File: config.mk
export PLATFORM = asap7
export DESIGN_NAME = vde_fetch_sched
export DESIGN_NICKNAME = d
export VERILOG_FILES = /design/src/rtl/vde_pkg.sv /design/src/rtl/vde_credit_counter.sv /design/src/rtl/vde_fetch_sched.sv
export SDC_FILE = /design/constraint.sdc
export NUM_CORES = 1
export LEC_CHECK = 0
export BUFFER_PORTS_ARGS = -buffer_cell BUFx2_ASAP7_75t_R
export CAP_MARGIN = 10
export CORE_MARGIN = 1
export CORE_UTILIZATION = 38
export CORNER = TC
export CTS_BUF_LIST = BUFx4_ASAP7_75t_R
export DETAILED_ROUTE_END_ITERATION = 8
export GPL_ROUTABILITY_DRIVEN = 1
export GPL_TIMING_DRIVEN = 0
export PLACE_DENSITY = 0.65
export SLEW_MARGIN = 20
export SYNTH_ARGS = -nofsm -noshare
export SYNTH_HDL_FRONTEND = slang
export SYNTH_SLANG_ARGS = --single-unit
File: constraint.sdc
# times in ps, capacitances in fF
create_clock -name clk_i -period 450 [get_ports clk_i]
set_input_delay 67.5 -clock clk_i [delete_from_list [all_inputs] [get_ports clk_i]]
set_output_delay 67.5 -clock clk_i [all_outputs]
set_load 3 [all_outputs]
File: src/rtl/vde_pkg.sv
// Shared types and default sizing for the video display engine fetch path.
package vde_pkg;

    typedef enum logic [1:0] {
        ST_IDLE,
        ST_FETCH,
        ST_DRAIN,
        ST_ABORT
    } vde_fetch_state_t;

    localparam int unsigned VDE_LINE_WORDS      = 20;
    localparam int unsigned VDE_FIFO_DEPTH      = 15;
    localparam int unsigned VDE_MAX_OUTSTANDING = 4;

    function automatic int unsigned vde_cnt_width(input int unsigned limit);
        return $clog2(limit + 1);
    endfunction

endpackage

File: src/rtl/vde_credit_counter.sv
// Up/down credit counter: one increment and up to two decrements per cycle,
// saturating at zero (an underflow is a protocol error and trips an assertion).
module vde_credit_counter
    import vde_pkg::*;
#(
    parameter  int unsigned LIMIT = 4,
    localparam int unsigned W     = vde_cnt_width(LIMIT)
) (
    input  logic         clk_i,
    input  logic         rst_i,
    input  logic         inc_i,
    input  logic [1:0]   dec_i,
    output logic [W-1:0] count_o,
    output logic         at_limit_o
);

    logic [W-1:0] r_count;
    logic [W:0]   w_sum;
    logic [W:0]   w_dec;
    logic         w_underflow;
    logic [W-1:0] w_next;

    always_comb begin
        w_dec       = (W+1)'(dec_i);
        w_sum       = {1'b0, r_count} + (W+1)'(inc_i);
        w_underflow = w_dec > {1'b0, r_count};
        // Underflow clamps the decrement to the current count.
        if (w_underflow) begin
            w_next = W'(inc_i);
        end else begin
            w_next = W'(w_sum - w_dec);
        end
    end

    always_ff @(posedge clk_i) begin
        if (rst_i) begin
            r_count <= '0;
        end else begin
            assert (!w_underflow);
            r_count <= w_next;
        end
    end

    assign count_o    = r_count;
    assign at_limit_o = (r_count >= W'(LIMIT));

endmodule

File: src/rtl/vde_fetch_sched.sv
// Line-fetch scheduler: issues one word read per 4 pixels under FIFO/outstanding credit.
// Optional underrun statistics are built with VDE_FETCH_STATS_EN.
module vde_fetch_sched
    import vde_pkg::*;
#(
    parameter int unsigned ADDR_WIDTH      = 16,
    parameter int unsigned LINE_WORDS      = VDE_LINE_WORDS,
    parameter int unsigned FIFO_DEPTH      = VDE_FIFO_DEPTH,
    parameter int unsigned MAX_OUTSTANDING = VDE_MAX_OUTSTANDING
) (
    input  logic                  clk_i,
    input  logic                  rst_i,
    input  logic                  line_start_i,
    input  logic [ADDR_WIDTH-1:0] line_base_i,
    input  logic                  abort_i,
    output logic                  busy_o,
    output logic                  line_done_o,
    output logic                  mem_req_valid_o,
    input  logic                  mem_req_ready_i,
    output logic [ADDR_WIDTH-1:0] mem_req_addr_o,
    input  logic                  mem_rsp_valid_i,
    output logic                  fifo_wr_valid_o,
    input  logic                  fifo_word_pop_i
`ifdef VDE_FETCH_STATS_EN
    ,
    input  logic                  fifo_empty_i,
    input  logic                  sink_ready_i,
    output logic [15:0]           underrun_cnt_o
`endif
);

    localparam int unsigned OCC_W   = vde_cnt_width(FIFO_DEPTH);
    localparam int unsigned OUTST_W = vde_cnt_width(MAX_OUTSTANDING);

    vde_fetch_state_t      r_state;
    vde_fetch_state_t      w_state_next;
    logic [ADDR_WIDTH-1:0] r_base;
    logic [7:0]            r_word_idx;
    logic                  r_line_done;

    logic                  w_issue;
    logic                  w_hs;
    logic                  w_last_hs;
    logic                  w_discard;
    logic                  w_drained;
    logic                  w_done_set;
    logic [1:0]            w_occ_dec;
    logic [OCC_W-1:0]      w_occ_count;
    logic                  w_occ_at_limit;
    logic [OUTST_W-1:0]    w_outst_count;
    logic                  w_outst_at_limit;
    logic                  w_unused_occ_count;

    assign w_issue   = (r_state == ST_FETCH) && !w_occ_at_limit && !w_outst_at_limit;
    assign w_hs      = w_issue && mem_req_ready_i;
    assign w_last_hs = w_hs && (r_word_idx == 8'(LINE_WORDS - 1));
    assign w_discard = (r_state == ST_ABORT);
    assign w_occ_dec = {1'b0, fifo_word_pop_i} + {1'b0, w_discard && mem_rsp_valid_i};
    // True when the outstanding count is zero after this cycle's response.
    assign w_drained = (w_outst_count == '0) ||
                       ((w_outst_count == OUTST_W'(1)) && mem_rsp_valid_i);
    assign w_unused_occ_count = ^w_occ_count;

    vde_credit_counter #(.LIMIT(FIFO_DEPTH)) u_occ (
        .clk_i      (clk_i),
        .rst_i      (rst_i),
        .inc_i      (w_hs),
        .dec_i      (w_occ_dec),
        .count_o    (w_occ_count),
        .at_limit_o (w_occ_at_limit)
    );

    vde_credit_counter #(.LIMIT(MAX_OUTSTANDING)) u_outst (
        .clk_i      (clk_i),
        .rst_i      (rst_i),
        .inc_i      (w_hs),
        .dec_i      ({1'b0, mem_rsp_valid_i}),
        .count_o    (w_outst_count),
        .at_limit_o (w_outst_at_limit)
    );

    always_comb begin
        w_state_next = r_state;
        w_done_set   = 1'b0;
        case (r_state)
            ST_IDLE: begin
                if (line_start_i) w_state_next = ST_FETCH;
            end
            ST_FETCH: begin
                if (abort_i)        w_state_next = ST_ABORT;
                else if (w_last_hs) w_state_next = ST_DRAIN;
            end
            ST_DRAIN: begin
                if (abort_i) begin
                    w_state_next = ST_ABORT;
                end else if (w_drained) begin
                    w_state_next = ST_IDLE;
                    w_done_set   = 1'b1;
                end
            end
            ST_ABORT: begin
                if (w_drained) w_state_next = ST_IDLE;
            end
            default: w_state_next = ST_IDLE;
        endcase
    end

    always_ff @(posedge clk_i) begin
        if (rst_i) begin
            r_state     <= ST_IDLE;
            r_base      <= '0;
            r_word_idx  <= '0;
            r_line_done <= 1'b0;
        end else begin
            r_state     <= w_state_next;
            r_line_done <= w_done_set;
            if (r_state == ST_IDLE && line_start_i) begin
                r_base     <= line_base_i;
                r_word_idx <= '0;
            end else if (w_hs) begin
                r_word_idx <= r_word_idx + 8'd1;
            end
        end
    end

    assign busy_o          = (r_state != ST_IDLE);
    assign line_done_o     = r_line_done;
    assign mem_req_valid_o = w_issue;
    assign mem_req_addr_o  = r_base + ADDR_WIDTH'(r_word_idx);
    assign fifo_wr_valid_o = mem_rsp_valid_i && ((r_state == ST_FETCH) || (r_state == ST_DRAIN));

`ifdef VDE_FETCH_STATS_EN
    logic [15:0] r_underrun_cnt;

    always_ff @(posedge clk_i) begin
        if (rst_i) begin
            r_underrun_cnt <= '0;
        end else if (busy_o && sink_ready_i && fifo_empty_i && (r_underrun_cnt != '1)) begin
            r_underrun_cnt <= r_underrun_cnt + 16'd1;
        end
    end

    assign underrun_cnt_o = r_underrun_cnt;
`endif

endmodule

==> summary.txt, run 1 <==
synthesis-to-layout area growth: 22.14%
layout cell share with drive strength beyond 1: 53.70%
TritonCTS clock tree: done
post-detailed-routing wire length: 641 um
clock-pin slew on the worst setup and hold paths: 25 ps
Hold Vio Cnt, Final: 0
detailed-route vias per instance: 6.298
setup repair after global routing missed its margin: yes
Worst Hold Slack: 25.07 ps
number of buffers and inverters on the critical path: 1
number of maximum-capacitance constraint violations: 0
run status: finished with violations
element type at the critical path end: output port
Worst slew margin: 81.14%
startpoint kind of the worst setup timing path: register
Seq cells post-synth: 34
initial cell density of the core: 39.54%
crit path cell chain: NOR2x2, FAx1, MAJx2, OA211x2, OA222x2, OA211x2, OR4x1, XOR2x2, BUFx6f
Worst VDD drop: 2.373 mV
violations in the final reports: setup timing
global route total overflow: 0
most used cells in the layout excluding fill and tap cells: BUFx2_ASAP7_75t_R (47), DFFHQNx1_ASAP7_75t_R (34), NAND2x1_ASAP7_75t_R (27)
Yosys warning count: 1
Final Max Slew Viols: 0
first-pass detailed-route iteration total: 2
maximum number of pins on one net before global-route repair: 13
worst-skew pair later-pin latency: 57 ps
number of buffers added by the clock tree synthesis step: 5
fin crit period: 469.2 ps
Seq/Total Area, Yosys: 29.07%
DRC violations left: 0
Final #Nets: 349
power density over the cells: 7632 mW/mm^2
Die ar.: 131.6 sq um
wire length per cell after detailed routing: 1.635 um
IO buf count: 41
class of the tightest hold or removal check: primary input to register
leakage power total: 0.03861 uW
worst setup slack after layout: -19.23 ps
most common library cell in the layout ignoring fill and taps: BUFx2_ASAP7_75t_R
count of vias placed by the detailed router: 2469
Worst Path Required: 383 ps
die outline width: 11.47 um
total chip power: 317.9 uW
Arrival @ worst endpoint: 402 ps
weighted congestion reported at the end of routability-driven placement: 0.5279
slew at the pin closest to its max-slew limit: 60.34 ps
post-route standard cell area excluding fillers: 41.66 sq um
setup violators final: 8
maximum achievable frequency: 2.131 GHz
number of global-route vias before repair: 2333
dominant cells by area after synthesis: DFFHQNx1_ASAP7_75t_R (29%), OA211x2_ASAP7_75t_R (8.2%), XOR2x2_ASAP7_75t_R (8.0%)
Hold Buf Count CTS: 0
Antenna Cells: 0
floorplan die height: 11.47 um
fraction of synthesized cell area taken by the top area cell type: 29.07%
Avg Synthesized Cell Area: 0.1297 sq um
final HPWL from detailed placement: 491.4 um
Final ANT Viol Nets: 0
period utilization: 104.3%
DRT iter0 DRCs: 47
dominant cell type by count on the critical path: OA211x2_ASAP7_75t_R
GRT Overall Usage: 6.045%
global-route wire length before repair: 1.063 mm
post-synthesis net count: 289
clock root buffer: BUFx4_ASAP7_75t_R
CP peak stage delay: 67 ps
Worst path top cell family by delay: compound AO/OA/AOI/OAI gates
post-place instance area: 39.07 sq um
critical-path cell with the highest stage delay: DFFHQNx1_ASAP7_75t_R
cell area after synthesis: 34.10 sq um
Worst Path Max Fanout: 5
CP Class: register to output port
Max Clock Skew: 3.951 ps
library cell with the largest summed area after synthesis: DFFHQNx1_ASAP7_75t_R
maximum root-to-sink buffer count: 2
area of the placeable core: 86.26 sq um
Mapped Cells: 263
number of levels in the clock H-tree: 2
Top-Level Pins: 43
Final Core Density: 48.29%
cell row count: 34
number of different library cells in the post-synthesis netlist: 33
Sink Count: 34
-- final timing paths --
kind,start,endpoint,slack [ps],depth (start not counted)
hold reg to reg,r_state[0]$_SDFFE_PP0P_,line_done_o$_SDFF_PP0_,82,2
setup / recovery,r_base[0]$_SDFFE_PP0P_,mem_req_addr_o[14],-19,9
hold / removal,rst_i,r_state[1]$_SDFFE_PP0P_,25,2
setup reg to reg,u_occ.count_o[2]$_SDFF_PP0_,u_outst.count_o[2]$_SDFF_PP0_,102,10
-- flip-flops by register name (all words and copies together), names as in the netlist --
register,cells
r_word_idx,8
line_done_o,1
r_base,16
r_state,2
u_occ.count_o,4
u_outst.count_o,3
-- logic make-up (layout without fill, tap and decap cells) --
kind of cell / after synthesis / after routing / synth area share [%]
XOR/XNOR: 32 / 32 / 15.05
buffers and inverters: 36 / 97 / 6.456
AND/OR/NAND/NOR: 103 / 103 / 28.22
flip-flops: 34 / 34 / 29.07
adder cells (fa/ha/maj): 5 / 5 / 2.565
AO/OA/AOI/OAI: 53 / 53 / 18.64
-- synth_stat cells --
master and n:
DFFHQNx1_ASAP7_75t_R 34, NAND2x1_ASAP7_75t_R 27, OA211x2_ASAP7_75t_R 24, INVx1_ASAP7_75t_R 18, XOR2x2_ASAP7_75t_R 17, AND2x2_ASAP7_75t_R 16, BUFx2_ASAP7_75t_R 15, XNOR2x2_ASAP7_75t_R 15
AND3x1_ASAP7_75t_R 13, AO21x1_ASAP7_75t_R 11, NOR2x1_ASAP7_75t_R 10, OR2x2_ASAP7_75t_R 10, OR3x1_ASAP7_75t_R 9, AOI21x1_ASAP7_75t_R 7, OR4x1_ASAP7_75t_R 5, OR5x1_ASAP7_75t_R 5
AND4x1_ASAP7_75t_R 4, FAx1_ASAP7_75t_R 3, OAI21x1_ASAP7_75t_R 3, BUFx3_ASAP7_75t_R 2, MAJx2_ASAP7_75t_R 2, OA222x2_ASAP7_75t_R 2, AND5x2_ASAP7_75t_R 1, AO211x2_ASAP7_75t_R 1
AO22x1_ASAP7_75t_R 1, AO31x2_ASAP7_75t_R 1, BUFx6f_ASAP7_75t_R 1, NAND3x1_ASAP7_75t_R 1, OA21x2_ASAP7_75t_R 1, OA221x2_ASAP7_75t_R 1, OA22x2_ASAP7_75t_R 1, OR2x4_ASAP7_75t_R 1
OR4x2_ASAP7_75t_R 1
-- routing by layer --
layer / routed length, um / part of all wire (%) / vias to the layer above / GRT usage [%]
M4: 50 / 7.8 / 20 / 1.924
M3: 307 / 48 / 97 / 11.98
M6: 0 / 0 / 0 / 0
M7: 0 / 0 / - / 0
M2: 266 / 41 / 1334 / 13.82
M5: 16 / 2.5 / 0 / 1.617
M1: - / - / 1018 / -
-- layout make-up --
class | instances | area (sq um)
timing repair buffer | 55 | 4.913
multi-input combinational | 193 | 22.05
buffer | 16 | 1.254
fill | 477 | 44.60
tap | 68 | 1.983
clock buffer | 5 | 0.5103
sequential | 34 | 9.914
inverter | 18 | 0.7873
clock inverter | 3 | 0.2479
-- per-stage QoR --
stage               TNS [ps]  cells  setup slack, ps
detailed placement    -24.61    372           -11.52
global route          -186.9    392           -29.58
CTS                   -139.0    392           -23.02
floorplan                  0    263            23.21
finish                -110.8    392           -19.23
global placement      -12.07    372           -7.946
-- timing repair --
| action | in CTS | in global routing |
|---|---|---|
| setup buffers | 13 | 2 |
| setup endpoints to repair | 8 | 8 |
| pin swaps | 14 | 9 |
| gates resized for setup | 17 | 4 |
-- power by group --
group | switching [uW] | internal [uW]
Clock | 34.8 | 23.2
Sequential | 15.0 | 109
Combinational | 58.8 | 76.7
Total | 109 | 209
No activity file was read; power rests on OpenSTA's default activity.
==> run 2, diff against run 1 <==
==> constraint.sdc (replaced) <==
# times in ps, capacitances in fF
create_clock -name clk_i -period 450 [get_ports clk_i]
set_input_delay 22.5 -clock clk_i [delete_from_list [all_inputs] [get_ports clk_i]]
set_output_delay 22.5 -clock clk_i [all_outputs]
set_load 3 [all_outputs]
==> summary.txt, run 2 (synthesis results as in run 1) <==
Worst Path Required: 428 ps (+45 ps)
Worst slew margin: 81.23% (+0.082 points)
Worst VDD drop: 2.358 mV (-0.63%)
Max Clock Skew: 4.204 ps (+0.2539 ps)
number of global-route vias before repair: 2385 (+2.2%)
CP peak stage delay: 50 ps (-16 ps)
maximum number of pins on one net before global-route repair: 13 (unchanged)
maximum achievable frequency: 2.273 GHz (+6.7%)
period utilization: 97.76% (-6.5 points)
final-layout setup total negative slack: 0 ps (+110.8 ps)
flip-flop count of the largest register after layout: 16 (unchanged)
global route total overflow: 0 (unchanged)
detailed-route vias per instance: 6.218 (-1.3%)
most used cells in the layout excluding fill and tap cells: BUFx2_ASAP7_75t_R (73), DFFHQNx1_ASAP7_75t_R (34), NAND2x1_ASAP7_75t_R (27)
slew at the pin closest to its max-slew limit: 60.08 ps (-0.2628 ps)
Worst Path Max Fanout: 6 (+1)
CP Class: register to output port
worst-skew pair later-pin latency: 56 ps (about the same)
worst setup slack after layout: 10.07 ps (+29.30 ps)
Final #Nets: 360 (+3.2%)
power density over the cells: 7586 mW/mm^2 (-0.60%)
floorplan die height: 11.47 um (unchanged)
wire length per cell after detailed routing: 1.583 um (-3.2%)
total chip power: 315.6 uW (-0.74%)
cell row count: 34 (unchanged)
Sink Count: 34 (unchanged)
IO buf count: 41 (unchanged)
Cells after DPL: 372 (unchanged)
DRC violations left: 0 (unchanged)
post-cts sizing count: 0 (-17)
DRT iter0 DRCs: 54 (+15%)
Final Max Slew Viols: 0 (unchanged)
critical-path cell with the highest stage delay: DFFHQNx1_ASAP7_75t_R
weighted congestion reported at the end of routability-driven placement: 0.5279 (unchanged)
number of levels in the clock H-tree: 2 (unchanged)
startpoint kind of the worst setup timing path: register
Die ar.: 131.6 sq um (unchanged)
final HPWL from detailed placement: 491.4 um (unchanged)
maximum root-to-sink buffer count: 2 (unchanged)
fin crit period: 439.9 ps (-29.30 ps)
number of maximum-capacitance constraint violations: 0 (unchanged)
global-route wire length before repair: 1.067 mm (+0.38%)
TritonCTS clock tree: done
Top-Level Pins: 43 (unchanged)
largest register by flop count: r_base
Final ANT Viol Nets: 0 (unchanged)
count of vias placed by the detailed router: 2506 (+1.5%)
clock root buffer: BUFx4_ASAP7_75t_R
number of buffers added by the clock tree synthesis step: 5 (unchanged)
worst setup slack before clock tree synthesis: 33.48 ps (+45.00 ps)
first-pass detailed-route iteration total: 2 (unchanged)
dominant cell type by count on the critical path: OA211x2_ASAP7_75t_R
setup violators final: 0 (-8)
element type at the critical path end: output port
setup repair after global routing missed its margin: no
area of the placeable core: 86.26 sq um (unchanged)
Hold Vio Cnt, Final: 0 (unchanged)
synthesis-to-layout area growth: 21.97%
GRT Overall Usage: 6.045% (unchanged)
most common library cell in the layout ignoring fill and taps: BUFx2_ASAP7_75t_R
Antenna Cells: 0 (unchanged)
run status: completed
class of the tightest hold or removal check: primary input to register
layout cell share with drive strength beyond 1: 54.93% (+1.2 points)
post-route standard cell area excluding fillers: 41.60 sq um (-0.14%)
post-detailed-routing wire length: 638 um (-0.47%)
clock-pin slew on the worst setup and hold paths: 24 ps (about the same)
die outline width: 11.47 um (unchanged)
crit path cell chain: BUFx3, NOR2x1, FAx1, MAJx2, OA211x2, OA222x2, OA211x2, OR4x1, XOR2x2, BUFx2
leakage power total: 0.03650 uW (-5.5%)
Arrival @ worst endpoint: 417 ps (+16 ps)
post-place instance area: 39.07 sq um (unchanged)
initial cell density of the core: 39.54% (unchanged)
final cell count without fillers: 403 (+2.8%)
==> run 2: area by class of cell <==
cell class                      instances  area (sq um)
Buffer                                 17         1.341
Clock buffer                            5        0.5103
Clock inverter                          3        0.2479
Fill cell                             464         44.66
Inverter                               18        0.7873
Multi-Input combinational cell        193         21.99
Sequential cell                        34         9.914
Tap cell                               68         1.983
Timing Repair Buffer                   65         4.826
==> run 2: worst max-delay path: cells and delay by family, from the launching register on <==
family,cells,cell delay (ps)
adder cells (fa/ha/maj),2,62
buffers and inverters,2,44
AO/OA/AOI/OAI,3,110
XOR/XNOR,1,35
AND/OR/NAND/NOR,2,59
flip-flops,1,50
==> run 2: final timing paths <==
kind | startpoint | cells after the start | slack [ps] | to
setup / recovery | r_word_idx[0]$_SDFFE_PP0P_ | 10 | 10 | mem_req_addr_o[14]
hold / removal | abort_i | 3 | 2 | line_done_o$_SDFF_PP0_
setup reg to reg | u_occ.count_o[2]$_SDFF_PP0_ | 10 | 103 | u_outst.count_o[2]$_SDFF_PP0_
hold reg to reg | r_state[0]$_SDFFE_PP0P_ | 2 | 82 | line_done_o$_SDFF_PP0_
==> run 2: where the power goes <==
part	internal [uW]	switching, uW	leakage [uW]
logic	74.9	58.8	0.0280
registers	109	14.6	0.00762
clock network	23.2	34.8	0.000878
total	207	108	0.0365
==> run 2: per-layer routing <==
metal / part of all wire, % / track usage, % / wire length [um]
M4: 7.1 / 1.864 / 45
M3: 47 / 11.87 / 302
M6: 0 / 0 / 0
M2: 43 / 14.01 / 274
M5: 2.5 / 1.617 / 16
M7: 0 / 0 / 0
==> run 2: per-stage QoR <==
step	hold WS, ps	util [%]
final	1.975	48.23
after global routing	3.249	48.23
after CTS	1.964	48.23
after detailed placement	43.93	45.30
after global placement	43.81	45.30
after floorplan	17.21	-
==> run 2: repair_timing <==
action / in CTS / in global routing
hold buffers: 18 / 0
setup buffers: 6 / 0
endpoints found under the setup margin: 5 / 0
hold endpoints to repair: 18 / 0
==> run 3, diff against run 2 <==
--- a/config.mk
+++ b/config.mk
@@ -5,6 +5,7 @@
 export SDC_FILE = /design/constraint.sdc
 export NUM_CORES = 1
 export LEC_CHECK = 0
+export ABC_AREA = 1
 export BUFFER_PORTS_ARGS = -buffer_cell BUFx2_ASAP7_75t_R
 export CAP_MARGIN = 10
 export CORE_MARGIN = 1
@@ -14,8 +15,10 @@
 export DETAILED_ROUTE_END_ITERATION = 8
 export GPL_ROUTABILITY_DRIVEN = 1
 export GPL_TIMING_DRIVEN = 0
-export PLACE_DENSITY = 0.65
+export PLACE_DENSITY = 0.64
 export SLEW_MARGIN = 20
 export SYNTH_ARGS = -nofsm -noshare
 export SYNTH_HDL_FRONTEND = slang
+export SYNTH_HIERARCHICAL = 1
+export SYNTH_MINIMUM_KEEP_SIZE = 0
 export SYNTH_SLANG_ARGS = --single-unit
==> summary.txt, run 3 <==
run status: completed
Top-Level Pins: 43 (unchanged)
flip-flop count of the largest register after layout: 16 (unchanged)
period utilization: 83.59% (-14 points)
count of vias placed by the detailed router: 2824 (+13%)
top post-synthesis cells by count: INVx1_ASAP7_75t_R (53), NOR2x1_ASAP7_75t_R (40), NAND2x1_ASAP7_75t_R (35), DFFHQNx1_ASAP7_75t_R (34), OA21x2_ASAP7_75t_R (25)
worst setup slack before clock tree synthesis: 92.37 ps (+58.90 ps)
crit path cell chain: INVx1, FAx1, INVx1, NAND2x1, AOI21x1, AOI21x1, OAI21x1, XOR2x2, BUFx2
element type at the critical path end: output port
fraction of the mapped netlist area in simple logic gates: 28.87% (+0.65 points)
combinational family with the most area after synthesis: simple AND/OR/NAND/NOR gates
post-synthesis xor/xnor area fraction: 13.46% (-1.6 points)
layout cell share with drive strength beyond 1: 41.69% (-13 points)
Seq/Total Area, Yosys: 24.09% (-5.0 points)
class of the tightest hold or removal check: primary input to register
initial cell density of the core: 38.69% (-0.85 points)
CP Class: register to output port
Worst Hold Slack: 4.673 ps (+2.698 ps)
power density over the cells: 8385 mW/mm^2 (+11%)
Worst VDD drop: 2.173 mV (-7.9%)
maximum root-to-sink buffer count: 2 (unchanged)
Sink Count: 34 (unchanged)
die outline width: 12.41 um (+8.1%)
first-pass detailed-route iteration total: 3 (+1)
slew at the pin closest to its max-slew limit: 81.99 ps (+21.92 ps)
number of different library cells in the post-synthesis netlist: 37 (+12%)
post-synthesis share of cell area spent on full adders, half adders and majority gates: 2.125% (-0.44 points)
Seq cells post-synth: 34 (unchanged)
setup violators final: 0 (unchanged)
library cell with the largest summed area after synthesis: DFFHQNx1_ASAP7_75t_R
CP peak stage delay: 75 ps (+25 ps)
cell area after synthesis: 41.16 sq um (+21%)
total chip power: 407.6 uW (+29%)
floorplan die height: 12.41 um (+8.1%)
Die ar.: 153.9 sq um (+17%)
startpoint kind of the worst setup timing path: register
worst-skew pair later-pin latency: 56 ps (about the same)
maximum number of pins on one net before global-route repair: 11 (-2)
weighted congestion reported at the end of routability-driven placement: 0.5117 (-3.1%)
Final Max Slew Viols: 0 (unchanged)
post-cts sizing count: 0 (unchanged)
Max Clock Skew: 3.734 ps (-0.4701 ps)
cell row count: 38 (+12%)
count leader, synth: INVx1_ASAP7_75t_R
fraction of synthesized cell area taken by the top area cell type: 24.09% (-5.0 points)
final-layout setup total negative slack: 0 ps (unchanged)
leakage power total: 0.04152 uW (+14%)
maximum achievable frequency: 2.658 GHz (+17%)
critical-path cell with the highest stage delay: DFFHQNx1_ASAP7_75t_R
setup repair after global routing missed its margin: no
Avg Synthesized Cell Area: 0.1196 sq um (-7.7%)
Yosys warning count: 34 (+33)
Worst slew margin: 74.38% (-6.8 points)
Final ANT Viol Nets: 0 (unchanged)
post-detailed-routing wire length: 724 um (+13%)
Worst Path Max Fanout: 4 (-2)
largest register by flop count: r_base
Final Core Density: 45.70% (-2.5 points)
Final #Nets: 440 (+22%)
Worst Path Required: 428 ps (about the same)
number of buffers added by the clock tree synthesis step: 5 (unchanged)
DRT iter0 DRCs: 19 (-65%)
dominant cells by area after synthesis: DFFHQNx1_ASAP7_75t_R (24%), XOR2x2_ASAP7_75t_R (9.0%), NOR2x1_ASAP7_75t_R (8.5%)
wire length per cell after detailed routing: 1.475 um (-6.9%)
most common library cell in the layout ignoring fill and taps: BUFx2_ASAP7_75t_R
GRT Overall Usage: 6.138% (+0.094 points)
number of maximum-capacitance constraint violations: 0 (unchanged)
final HPWL from detailed placement: 593 um (+21%)
Hold Vio Cnt, Final: 0 (unchanged)
Antenna Cells: 0 (unchanged)
IO buf count: 42 (+2.4%)
TritonCTS clock tree: done
fraction of synthesis flops using an asynchronous set or reset pin: 0% (unchanged)
synthesis-to-layout area growth: 18.10%
share of the synthesized area in compound gates (AO/OA/AOI/OAI): 20.90% (+2.3 points)
detailed-route vias per instance: 5.752 (-7.5%)
DRC violations left: 0 (unchanged)
Mapped Cells: 344 (+31%)
Hold Buf Count CTS: 18 (unchanged)
global route total overflow: 0 (unchanged)
clock root buffer: BUFx4_ASAP7_75t_R
worst setup slack after layout: 73.83 ps (+63.76 ps)
leading register cell type out of synthesis: DFFHQNx1_ASAP7_75t_R
total setup buffers inserted after CTS: 0 (-6)
global-route wire length before repair: 1.221 mm (+14%)
most used cells in the layout excluding fill and tap cells: BUFx2_ASAP7_75t_R (64), INVx1_ASAP7_75t_R (53), NOR2x1_ASAP7_75t_R (40)
area of the placeable core: 106.4 sq um (+23%)
number of global-route vias before repair: 2851 (+20%)
Arrival @ worst endpoint: 354 ps (-64 ps)
number of levels in the clock H-tree: 2 (unchanged)
clock-pin slew on the worst setup and hold paths: 22 ps (-2 ps)
fin crit period: 376.2 ps (-63.76 ps)
-- run 3: final timing paths --
check | cells after the start | slack, ps | to | startpoint
worst min register to register | 2 | 80 | r_word_idx[3]$_SDFFE_PP0P_ | r_word_idx[3]$_SDFFE_PP0P_
worst max-delay path | 9 | 74 | mem_req_addr_o[10] | r_word_idx[1]$_SDFFE_PP0P_
worst max register to register | 11 | 96 | u_occ/count_o[2]$_SDFF_PP0_ | u_occ/count_o[0]$_SDFF_PP0_
worst min-delay path | 3 | 5 | r_base[15]$_SDFFE_PP0P_ | line_base_i[15]
-- run 3: metal layers --
| metal | wire, um | vias up | global-route usage (%) | share of wire [%] |
|---|---|---|---|---|
| M7 | 0 | - | 0 | 0 |
| M6 | 0 | 0 | 0 | 0 |
| M5 | 29 | 0 | 2.096 | 4.0 |
| M4 | 42 | 28 | 2.079 | 5.8 |
| M3 | 346 | 90 | 12.30 | 48 |
| M2 | 305 | 1512 | 13.50 | 42 |
| M1 | - | 1194 | - | - |
-- run 3: stage by stage --
step | area (sq um) | std cells
global placement | 46.57 | 465
finish | 48.61 | 491
detailed placement | 46.57 | 465
floorplan | 41.29 | 347
CTS | 48.61 | 491
global route | 48.61 | 491
-- run 3: report_power, final --
| group | switching [uW] | leakage, uW | internal (uW) |
|---|---|---|---|
| clock network | 32.4 | 0.000819 | 25.1 |
| registers | 20.7 | 0.00761 | 117 |
| logic | 111 | 0.0331 | 100 |
-- run 3: critical path, delay by kind of cell (launching register included) --
kind                     cells  cell delay, ps
XOR/XNOR                     1              36
AND/OR/NAND/NOR              1              18
adder cells (fa/ha/maj)      1              29
flip-flops                   1              75
buffers and inverters        3              69
AO/OA/AOI/OAI                3              68
-- run 3: cells by family after synthesis --
kind of cell / count (synthesis)
other: 1
xor gates and xnor gates: 34
adders and majority gates: 5
AOI/OAI and AO/OA: 77
and+or+nand+nor: 118
buffers and inverters: 75
DFF: 34
-- run 3: cell type report --
type | instances | area (sq um)
buffer | 13 | 1.371
clock buffer | 6 | 0.6124
clock inverter | 2 | 0.1166
fill | 584 | 57.77
inverter | 62 | 2.931
multi-input combinational | 234 | 26.90
sequential | 34 | 9.914
tap | 76 | 2.216
tie | 4 | 0.1750
timing repair buffer | 60 | 4.374
